`config.mk`:
```
export PLATFORM = asap7
export DESIGN_NAME = adc_boxcar_filter
export DESIGN_NICKNAME = d
export VERILOG_FILES = /design/src/rtl/adc_boxcar_filter.sv
export SDC_FILE = /design/constraint.sdc
export NUM_CORES = 1
export LEC_CHECK = 0
export ABC_AREA = 1
export BUFFER_PORTS_ARGS = -buffer_cell BUFx2_ASAP7_75t_R
export CELL_PAD_IN_SITES_DETAIL_PLACEMENT = 1
export CELL_PAD_IN_SITES_GLOBAL_PLACEMENT = 1
export CORE_AREA = 1 1 19.1 17.5
export CORNER = TC
export CTS_BUF_LIST = BUFx8_ASAP7_75t_R
export DETAILED_ROUTE_END_ITERATION = 12
export DIE_AREA = 0 0 20.1 18.5
export GPL_TIMING_DRIVEN = 0
export PLACE_DENSITY = 0.56
export SLEW_MARGIN = 40
export SYNTH_ARGS = -nofsm -noshare
export SYNTH_HDL_FRONTEND = slang
export SYNTH_SLANG_ARGS = --single-unit
```
`constraint.sdc`:
```
# times in ps, capacitances in fF
create_clock -name clk -period 380 [get_ports clk]
set_input_delay 95 -clock clk [delete_from_list [all_inputs] [get_ports clk]]
set_output_delay 95 -clock clk [all_outputs]
set_load 2 [all_outputs]
```
`src/rtl/adc_boxcar_filter.sv`:
```
// adc_boxcar_filter
// Moving-average (boxcar) filter between a 12-bit ADC AXI-Stream and a
// 14-bit DAC AXI-Stream. One averaged output per accepted input sample.
// Optional build macro: BOXCAR_ROUND_EN (round half-up before truncation).
module adc_boxcar_filter #(
  parameter int LOG2_TAPS = 3
) (
  input  logic        clk,
  input  logic        rst_n,
  input  logic [11:0] s_axis_tdata,
  input  logic        s_axis_tvalid,
  output logic        s_axis_tready,
  output logic [13:0] m_axis_tdata,
  output logic        m_axis_tvalid,
  input  logic        m_axis_tready,
  input  logic        clear,
  output logic        filled
);

  localparam int TAPS = 1 << LOG2_TAPS;
  localparam int SW   = 12 + LOG2_TAPS;
  localparam int CW   = LOG2_TAPS + 1;
  localparam logic [CW-1:0] FILL_MAX  = CW'(TAPS);
  localparam logic [CW-1:0] FILL_LAST = CW'(TAPS - 1);

`ifdef BOXCAR_ROUND_EN
  // Half of one output LSB, expressed in accumulator units; zero for 4 taps
  // because no bits are discarded there.
  localparam int          RND_SH  = (LOG2_TAPS >= 3) ? (LOG2_TAPS - 3) : 0;
  localparam logic [SW:0] RND_ADD = (LOG2_TAPS >= 3) ?
                                    ((SW+1)'(1) << RND_SH) : (SW+1)'(0);
`endif

  logic [11:0]   r_tap [TAPS];
  logic [SW-1:0] r_acc;
  logic [CW-1:0] r_fill_cnt;
  logic          r_filled;
  logic [13:0]   r_m_data;
  logic          r_m_valid;
  logic          r_rdy_en;

  logic          w_s_ready;
  logic          w_accept;
  logic          w_consume;
  logic [SW-1:0] w_acc_next;
  logic [SW:0]   w_rnd;
  logic [13:0]   w_out;

  // Handshake qualifiers: ready is held low in reset and during a clear cycle.
  always_comb begin
    w_s_ready = r_rdy_en & ~clear & (~r_m_valid | m_axis_tready);
    w_accept  = s_axis_tvalid & w_s_ready;
    w_consume = r_m_valid & m_axis_tready;
  end

  // Running sum update and the scaled output value it produces.
  always_comb begin
    w_acc_next = r_acc + {{LOG2_TAPS{1'b0}}, s_axis_tdata}
                       - {{LOG2_TAPS{1'b0}}, r_tap[TAPS-1]};
`ifdef BOXCAR_ROUND_EN
    w_rnd = {1'b0, w_acc_next} + RND_ADD;
`else
    w_rnd = {1'b0, w_acc_next};
`endif
    // Headroom guarantees the rounded sum never reaches bit SW.
    w_out = w_rnd[SW-1:LOG2_TAPS-2];
  end

  // Ready enable: rises on the first edge after reset release.
  always_ff @(posedge clk or negedge rst_n) begin
    if (!rst_n) begin
      r_rdy_en <= 1'b0;
    end else begin
      r_rdy_en <= 1'b1;
    end
  end

  // Delay line: new sample enters tap[0], oldest falls off tap[TAPS-1].
  always_ff @(posedge clk or negedge rst_n) begin
    if (!rst_n) begin
      for (int i = 0; i < TAPS; i++) r_tap[i] <= 12'd0;
    end else if (clear) begin
      for (int i = 0; i < TAPS; i++) r_tap[i] <= 12'd0;
    end else if (w_accept) begin
      for (int i = TAPS - 1; i > 0; i--) r_tap[i] <= r_tap[i-1];
      r_tap[0] <= s_axis_tdata;
    end else begin
      for (int i = 0; i < TAPS; i++) r_tap[i] <= r_tap[i];
    end
  end

  // Accumulator plus saturating fill counter and the window-full flag.
  always_ff @(posedge clk or negedge rst_n) begin
    if (!rst_n) begin
      r_acc      <= '0;
      r_fill_cnt <= '0;
      r_filled   <= 1'b0;
    end else if (clear) begin
      r_acc      <= '0;
      r_fill_cnt <= '0;
      r_filled   <= 1'b0;
    end else if (w_accept) begin
      r_acc <= w_acc_next;
      if (r_fill_cnt != FILL_MAX) begin
        r_fill_cnt <= r_fill_cnt + CW'(1);
      end else begin
        r_fill_cnt <= r_fill_cnt;
      end
      r_filled <= r_filled | (r_fill_cnt == FILL_LAST);
    end else begin
      r_acc      <= r_acc;
      r_fill_cnt <= r_fill_cnt;
      r_filled   <= r_filled;
    end
  end

  // Output register: reload on accept, drop valid once consumed, hold otherwise.
  always_ff @(posedge clk or negedge rst_n) begin
    if (!rst_n) begin
      r_m_data  <= 14'd0;
      r_m_valid <= 1'b0;
    end else if (clear) begin
      r_m_data  <= 14'd0;
      r_m_valid <= 1'b0;
    end else if (w_accept) begin
      r_m_data  <= w_out;
      r_m_valid <= 1'b1;
    end else if (w_consume) begin
      r_m_data  <= r_m_data;
      r_m_valid <= 1'b0;
    end else begin
      r_m_data  <= r_m_data;
      r_m_valid <= r_m_valid;
    end
  end

  assign s_axis_tready = w_s_ready;
  assign m_axis_tdata  = r_m_data;
  assign m_axis_tvalid = r_m_valid;
  assign filled        = r_filled;

endmodule

```
==> impl_metrics.env, run 1 <==
export IMPL_dieHeight_microns=18.50
export IMPL_drt_vias_per_instance=6.706
export IMPL_final_common_cell="INVx1"
export IMPL_p_leak_nw=65.23
export IMPL_grt_max_degree=49
export IMPL_clkSinkCount=118
export IMPL_ir_worst_vdd_v=0.003155
export IMPL_use_m4_pct=1.715
export IMPL_drv_slew=0
export IMPL_drcViolationCount=0
export IMPL_worstMarginPinSlew_ps=103.0
export IMPL_root_buffer="BUFx8"
export IMPL_path_clk_slew_ps=18
export IMPL_stdcell_count=901
export IMPL_grtUsageTotal_pct=6.658
export IMPL_overflow=0
export IMPL_start_util_pct=29.82
export IMPL_clock_latency_ps=65
export IMPL_gp_congestion=0.5377
export IMPL_cts_buffer_depth=2
export IMPL_grt_use_m2_pct=16.10
export IMPL_io_pin_count=34
export IMPL_first_pass_iters=4
export IMPL_dieWidth_microns=20.10
export IMPL_cts_tree="done"
export IMPL_yosys_top_cells_area="DFFASRHQNx1 51%, AO32x1 9.5%, INVx1 8.0%, AO32x2 4.5%, OAI21x1 4.0%"
export IMPL_total_power_mw=0.8244
export IMPL_fp_dieArea_sq_um=371.9
export IMPL_post_dp_hpwl_microns=1519
export IMPL_fin_worst_skew_ps=7.134
export IMPL_fin_crit_ps=368.3
export IMPL_crit_fanout=19
export IMPL_wl_microns=1984
export IMPL_busiest_layer="M2"
export IMPL_hold_path_class="in2async"
export IMPL_dp_cells=867
export IMPL_num_nets_final=797
export IMPL_num_antenna_cells=0
export IMPL_post_cts_resized=0
export IMPL_detail_route_antenna_nets=0
export IMPL_syn_inst=595
export IMPL_synth_seq_area_share_pct=51.34
export IMPL_rows=60
export IMPL_endpoint_kind="primary output"
export IMPL_rsz0062_at_grt="no"
export IMPL_yosysWarnings=1
export IMPL_crit_required_ps=285
export IMPL_drv_cap=0
export IMPL_status="finished clean"
export IMPL_postSynthAreaPerCell_sq_um=0.1464
export IMPL_htreeDepth=4
export IMPL_synth_cell_types=30
export IMPL_final_layout_size_suffix_gt1_share_pct=24.46
export IMPL_yosysTopAreaCell="DFFASRHQNx1"
export IMPL_fillers=1648
export IMPL_core_sq_um=292.2
export IMPL_layout_common_cells="158 x INVx1, 119 x TIEHIx1, 118 x DFFASRHQNx1, 71 x BUFx2, 71 x AO32x1"
export IMPL_ctsHoldBuffers=0
export IMPL_drt_initial_drc_count=173
export IMPL_timing_final_crit_share_pct=96.91
export IMPL_setup_viol=0
export IMPL_grt_pass1_wl_microns=3097
export IMPL_use_m3_pct=13.45
export IMPL_vias=6042
export IMPL_numPortBuffers=32
export IMPL_area_growth_pct=19.81
export IMPL_hold_violations=0
export IMPL_cts_inserted_buffers=17
export IMPL_critPathKind="in2out"
export IMPL_cp_start_kind="input pin"
export IMPL_powerDensity_mw_per_mm2=7897
export IMPL_worstPathArrival_ps=273
export IMPL_syn_cell_area_sq_um=87.13
export IMPL_synth_seq_cells=118
export IMPL_yosys_area_top_type_share_pct=51.34
export IMPL_first_global_vias=5648
export IMPL_max_freq_ghz=2.716
export IMPL_relSlewSlack_pct=67.80
export IMPL_wl_per_cell_microns=2.202
## what timing repair did
item,CTS,global route
pin swaps,2,3
setup endpoints to repair,5,2
setup buffers,2,1
hold endpoints to repair,0,0
## cell families (layout without fill, tap and decap cells)
family	Yosys count	after routing	share of synthesized area (%)
buffers and inverters	209	277	13.14
AO/OA/AOI/OAI	162	162	22.02
flip-flops	118	118	51.34
AND/OR/NAND/NOR	79	79	8.166
adder cells (fa/ha/maj)	15	15	3.263
XOR/XNOR	11	11	2.025
other	1	119	0.05020
## worst paths after layout
path	depth (start not counted)	start	slack, ps	endpoint
worst max-delay path	6	clear	12	s_axis_tready
worst min-delay path	1	rst_n	24	r_tap[49]
worst max register to register	8	r_acc[8]	15	r_acc[9]
worst min register to register	2	r_tap[58]	67	r_tap[46]
max in group asynchronous	2	rst_n	263	r_acc[5]
min in group clk	2	s_axis_tdata[7]	58	r_tap[91]
## flip-flops by register name (all words and copies together), names as in the netlist
register	cells
m_axis_tvalid	1
filled	1
r_fill_cnt	4
r_rdy_en	1
r_acc	15
r_tap	96
## power by group
group | switching (mW) | leakage, nW | internal, mW
combinational | 0.143 | 42.2 | 0.0872
clock | 0.177 | 6.10 | 0.183
sequential | 0.0103 | 16.9 | 0.224
total | 0.330 | 65.2 | 0.494
## worst max-delay path, cell delays in order
cell     delay, ps
BUFx2           21
INVx3           15
OA211x2         41
BUFx6f          23
BUFx2           42
BUFx2           34
## cell usage after synthesis, drive strengths merged
| cell type | count |
|---|---|
| XNOR2 | 2 |
| TIEHI | 1 |
| MAJ | 3 |
| BUF | 48 |
| INV | 161 |
| OR2 | 5 |
| OA211 | 1 |
| DFFASRHQN | 118 |
| AND5 | 1 |
| AND3 | 3 |
| OAI22 | 5 |
| FA | 12 |
| OA21 | 2 |
| NOR2 | 16 |
| OAI21 | 30 |
| AO21 | 9 |
| AOI21 | 14 |
| AND2 | 18 |
| AO32 | 101 |
| NAND2 | 36 |
| XOR2 | 9 |
## final cells by class
class                      instances  area (sq um)  area share, %
sequential                       118         44.73          42.85
tie                              119         5.205          4.986
multi-input combinational        267         30.91          29.61
tap                              120         3.499          3.352
clock buffer                      18         3.149          3.017
buffer                            47         4.287          4.106
timing repair buffer              37         3.426          3.282
inverter                         161         7.100          6.802
clock inverter                    14         2.085          1.997
## per-layer routing
layer / part of all wire [%] / wire, microns
M7: 0 / 0
M5: 1.6 / 32
M6: 0 / 0
M4: 5.6 / 112
M3: 50 / 993
M2: 43 / 845
## stage by stage
stage	setup TNS [ps]	util [%]	hold WS (ps)	instance area [sq um]	worst slack, ps
3_3_place_gp	-369.9	33.59	67.00	98.14	-62.19
2_1_floorplan	0	-	65.77	92.31	0.2697
6_report	0	35.73	23.64	104.4	11.75
5_1_grt	0	35.73	23.15	104.4	0.2975
4_1_cts	0	35.70	27.16	104.3	9.996
3_5_place_dp	-443.7	33.87	67.58	98.97	-69.82
No activity file was read; power rests on OpenSTA's default activity.
==> run 2: changes to the inputs <==
--- a/config.mk
+++ b/config.mk
@@ -15,6 +15,7 @@
 export DETAILED_ROUTE_END_ITERATION = 12
 export DIE_AREA = 0 0 20.1 18.5
 export GPL_TIMING_DRIVEN = 0
+export MAX_ROUTING_LAYER = M5
 export PLACE_DENSITY = 0.56
 export SLEW_MARGIN = 40
 export SYNTH_ARGS = -nofsm -noshare
==> impl_metrics.env, run 2 (same netlist as run 1, synthesis figures left out) <==
export IMPL_status="finished clean"
export IMPL_fin_util_pct=35.73
export IMPL_num_antenna_cells=0
export IMPL_fin_crit_ps=367.2
export IMPL_netSwitchingPower_mw=0.3313
export IMPL_p_leak_nw=65.23
export IMPL_timing_final_crit_share_pct=96.63
export IMPL_regMostFlops="r_tap"
export IMPL_holdWs_ps=25.96
export IMPL_powerDensity_mw_per_mm2=7909
export IMPL_detail_route_antenna_nets=0
export IMPL_drv_slew=0
export IMPL_io_pin_count=34
export IMPL_max_freq_ghz=2.723
export IMPL_grt_pass1_wl_microns=3098
export IMPL_drt_vias_per_instance=6.725
export IMPL_num_nets_final=797
export IMPL_final_layout_size_suffix_gt1_share_pct=24.46
export IMPL_first_pass_iters=4
export IMPL_htreeDepth=4
export IMPL_cp_start_kind="input pin"
export IMPL_first_global_vias=5633
export IMPL_root_buffer="BUFx8"
export IMPL_clock_latency_ps=64
export IMPL_path_clk_slew_ps=18
export IMPL_crit_path_max_incr_delay_ps=41
export IMPL_relSlewSlack_pct=66.90
export IMPL_layout_common_cells="158 x INVx1, 119 x TIEHIx1, 118 x DFFASRHQNx1, 71 x BUFx2, 71 x AO32x1"
export IMPL_vias=6059
export IMPL_worstPathArrival_ps=272
export IMPL_cts_tree="done"
export IMPL_clock_power_share_pct=43.7
export IMPL_critPathKind="in2out"
export IMPL_pwr_share_comb_pct=27.9
export IMPL_gp_congestion=0.5950
export IMPL_wl_per_cell_microns=2.200
export IMPL_overflow=0
export IMPL_endpoint_kind="primary output"
export IMPL_power_internal_mw=0.4942
export IMPL_fillers=1648
export IMPL_largest_reg_flops=96
export IMPL_rows=60
export IMPL_grt_max_degree=49
export IMPL_grtUsageTotal_pct=8.691
export IMPL_wl_microns=1982
export IMPL_crit_required_ps=285
export IMPL_cts_inserted_buffers=17
export IMPL_final_common_cell="INVx1"
export IMPL_start_util_pct=29.82
export IMPL_cp_common_cell="BUFx2"
export IMPL_ctsHoldBuffers=0
export IMPL_fin_worst_skew_ps=5.693
export IMPL_drt_initial_drc_count=167
export IMPL_post_cts_resized=0
export IMPL_cpMaxStageDelayCell="BUFx2"
export IMPL_fp_dieArea_sq_um=371.9
export IMPL_setup_viol=0
export IMPL_power_frac_seq_pct=28.4
export IMPL_post_dp_hpwl_microns=1519
export IMPL_numPortBuffers=32
export IMPL_hold_path_class="in2async"
export IMPL_worstMarginPinSlew_ps=105.9
export IMPL_core_sq_um=292.2
export IMPL_ir_worst_vdd_v=0.003174
export IMPL_crit_chain="BUFx2 > INVx3 > OA211x2 > BUFx6f > BUFx2 > BUFx2"
export IMPL_drcViolationCount=0
export IMPL_area_growth_pct=19.81
export IMPL_hold_violations=0
export IMPL_top_regs="r_tap x96, r_acc x15, r_fill_cnt x4"
export IMPL_cp_buffers_inverters=5
export IMPL_cts_buffer_depth=2
export IMPL_swShare_pct=40.13
export IMPL_cpLargestDelayFamily="buffers and inverters"
export IMPL_clkSinkCount=118
export IMPL_drv_cap=0
export IMPL_crit_fanout=19
export IMPL_dieHeight_microns=18.50
export IMPL_dieWidth_microns=20.10
export IMPL_rsz0062_at_grt="no"
## run 2: cell type report
type                       count  area (sq um)  share of cell area [%]
multi-input combinational    267         30.91                   29.61
buffer                        47         4.287                   4.106
clock inverter                14         2.085                   1.997
tie                          119         5.205                   4.986
tap                          120         3.499                   3.352
clock buffer                  18         3.149                   3.017
sequential                   118         44.73                   42.85
inverter                     161         7.100                   6.802
timing repair buffer          37         3.426                   3.282
## run 2: worst paths after layout
check,from,to,slack [ps],depth (start not counted)
max reg2reg,r_acc[8],r_acc[9],14,8
min reg2reg,r_tap[58],r_tap[46],67,2
min,rst_n,r_tap[49],26,1
max in group asynchronous,rst_n,r_acc[5],261,2
min in group clk,s_axis_tdata[7],r_tap[91],58,2
max,clear,s_axis_tready,13,6
## run 2: power by group through the flow
| stage | clock (mW) | sequential (mW) | combinational (mW) |
|---|---|---|---|
| 2_1_floorplan | 0 | 0.239 | 0.186 |
| 3_3_place_gp | 0 | 0.240 | 0.224 |
| 3_5_place_dp | 0 | 0.240 | 0.230 |
| 4_1_cts | 0.366 | 0.235 | 0.231 |
| 5_1_grt | 0.378 | 0.235 | 0.244 |
| 6_report | 0.361 | 0.234 | 0.230 |
## run 2: routing by layer
metal / vias to the layer above / track usage [%] / wire [microns]
M6: 0 / - / 0
M2: 3621 / 16.01 / 848
M5: 0 / 1.283 / 35
M4: 33 / 1.757 / 106
M7: - / - / 0
M3: 237 / 13.45 / 991
M1: 2168 / - / -
## run 2: timing repair
item                                    4_1_cts  5_1_grt
pin swaps                                     2        3
endpoints found under the setup margin        5        2
setup buffers                                 2        1
## run 2: stage by stage
| stage | TNS, ps | area, sq um | total power [mW] | cells | setup slack, ps |
|---|---|---|---|---|---|
| floorplan | 0 | 92.31 | 0.4253 | 713 | 0.2697 |
| global placement | -370.5 | 98.14 | 0.4640 | 865 | -62.24 |
| detailed placement | -444.2 | 98.97 | 0.4698 | 867 | -69.87 |
| CTS | 0 | 104.3 | 0.8320 | 900 | 9.922 |
| global route | 0 | 104.4 | 0.8569 | 901 | 0.3403 |
| finish | 0 | 104.4 | 0.8256 | 901 | 12.81 |
==> run 3: changes to the inputs <==
--- a/config.mk
+++ b/config.mk
@@ -17,6 +17,7 @@
 export GPL_TIMING_DRIVEN = 0
 export MAX_ROUTING_LAYER = M5
 export PLACE_DENSITY = 0.56
+export RECOVER_POWER = 25
 export SLEW_MARGIN = 40
 export SYNTH_ARGS = -nofsm -noshare
 export SYNTH_HDL_FRONTEND = slang
==> impl_metrics.env, run 3 (same netlist as run 1, synthesis figures left out) <==
export IMPL_status="finished clean"
export IMPL_dieWidth_microns=20.10
export IMPL_grtUsageTotal_pct=8.691
export IMPL_num_antenna_cells=0
export IMPL_num_nets_final=797
export IMPL_cts_buffer_depth=2
export IMPL_gp_congestion=0.5950
export IMPL_fin_crit_ps=367.6
export IMPL_start_util_pct=29.82
export IMPL_drt_vias_per_instance=6.724
export IMPL_rsz0062_at_grt="no"
export IMPL_wl_microns=1981
export IMPL_total_power_mw=0.8232
export IMPL_fp_dieArea_sq_um=371.9
export IMPL_cts_tree="done"
export IMPL_cp_start_kind="input pin"
export IMPL_stdcell_count=901
export IMPL_post_place_ws_ps=-69.87
export IMPL_vias=6058
export IMPL_post_dp_hpwl_microns=1519
export IMPL_setup_viol=0
export IMPL_area_growth_pct=19.03
export IMPL_ff2ff_path_depth=8
export IMPL_regMostFlops="r_tap"
export IMPL_hold_violations=0
export IMPL_dieHeight_microns=18.50
export IMPL_max_freq_ghz=2.720
export IMPL_root_buffer="BUFx8"
export IMPL_r2r_start="r_acc[8]"
export IMPL_crit_fanout=19
export IMPL_ir_worst_vdd_v=0.003174
export IMPL_p_leak_nw=64.00
export IMPL_largest_reg_flops=96
export IMPL_drv_cap=0
export IMPL_dp_cells=867
export IMPL_first_pass_iters=4
export IMPL_top_regs="r_tap x96, r_acc x15, r_fill_cnt x4"
export IMPL_endpoint_kind="primary output"
export IMPL_final_common_cell="INVx1"
export IMPL_worstPathArrival_ps=273
export IMPL_numPortBuffers=32
export IMPL_clkSinkCount=118
export IMPL_io_pin_count=34
export IMPL_drcViolationCount=0
export IMPL_use_m3_pct=13.45
export IMPL_powerDensity_mw_per_mm2=7937
export IMPL_grt_max_degree=49
export IMPL_cts_inserted_buffers=17
export IMPL_post_cts_resized=0
export IMPL_timing_rr_end="r_acc[9]"
export IMPL_setup_ws_ps=12.38
export IMPL_use_m4_pct=1.757
export IMPL_detail_route_antenna_nets=0
export IMPL_wl_per_cell_microns=2.199
export IMPL_grt_pass1_wl_microns=3098
export IMPL_final_layout_size_suffix_gt1_share_pct=24.46
export IMPL_rows=60
export IMPL_clock_latency_ps=64
export IMPL_busiest_layer="M2"
export IMPL_relSlewSlack_pct=25.98
export IMPL_drv_slew=0
export IMPL_fin_worst_skew_ps=5.703
export IMPL_drt_initial_drc_count=167
export IMPL_overflow=0
export IMPL_htreeDepth=4
export IMPL_grt_use_m2_pct=16.01
export IMPL_reg2reg_slack_ps=14
export IMPL_crit_required_ps=285
export IMPL_path_clk_slew_ps=18
export IMPL_layout_common_cells="158 x INVx1, 119 x TIEHIx1, 118 x DFFASRHQNx1, 74 x BUFx2, 71 x AO32x1"
export IMPL_timing_final_crit_share_pct=96.74
export IMPL_hold_path_class="in2async"
export IMPL_first_global_vias=5633
export IMPL_core_sq_um=292.2
export IMPL_critPathKind="in2out"
export IMPL_worstMarginPinSlew_ps=236.9
## run 3: repair_timing
item / 4_1_cts / 5_1_grt
setup buffers: 2 / 1
hold endpoints to repair: 0 / 0
setup endpoints to repair: 5 / 2
hold buffers: 0 / 0
pin swaps: 2 / 3
gates cloned: 0 / 0
## run 3: final cells by class
type                            count  area [sq um]
Sequential cell                   118         44.73
Timing Repair Buffer               37         2.741
Multi-Input combinational cell    267         30.91
Inverter                          161         7.100
Buffer                             47         4.287
Clock inverter                     14         2.085
Fill cell                        1651         188.5
Clock buffer                       18         3.149
Tap cell                          120         3.499
Tie cell                          119         5.205
## run 3: per-layer routing
metal  vias up  routed length, microns  part of all wire [%]
M2        3621                     846                    43
M3         236                     993                    50
M7           -                       0                     0
M1        2168                       -                     -
M6           0                       0                     0
M5           0                      35                   1.8
M4          33                     105                   5.3
## run 3: power by group
part / internal [mW] / switching [mW]
Clock: 0.183 / 0.178
Combinational: 0.0850 / 0.143
Sequential: 0.224 / 0.0103
## run 3: worst max path at each step
stage	start	endpoint	slack, ps
3_3_place_gp	s_axis_tdata[1]	r_acc[10]	-62
5_1_grt	r_acc[11]	r_acc[12]	0.3
2_1_floorplan	s_axis_tdata[1]	r_acc[14]	0.3
3_5_place_dp	s_axis_tdata[1]	r_acc[10]	-70
4_1_cts	r_tap[3]	r_acc[10]	10
6_report	clear	s_axis_tready	12
## run 3: stage by stage
| step | utilization (%) | hold WS [ps] | TNS [ps] | area (sq um) |
|---|---|---|---|---|
| 3_5_place_dp | 33.87 | 67.58 | -444.2 | 98.97 |
| 5_1_grt | 35.49 | 54.27 | 0 | 103.7 |
| 3_3_place_gp | 33.59 | 67.00 | -370.5 | 98.14 |
| 6_report | 35.49 | 55.74 | 0 | 103.7 |
| 4_1_cts | 35.70 | 27.13 | 0 | 104.3 |
| 2_1_floorplan | - | 65.77 | 0 | 92.31 |
## run 3: critical path, stage by stage
cell and delay, ps:
BUFx2 21, INVx3 14, OA211x2 41, BUFx6f 23, BUFx2 41, BUFx2 34
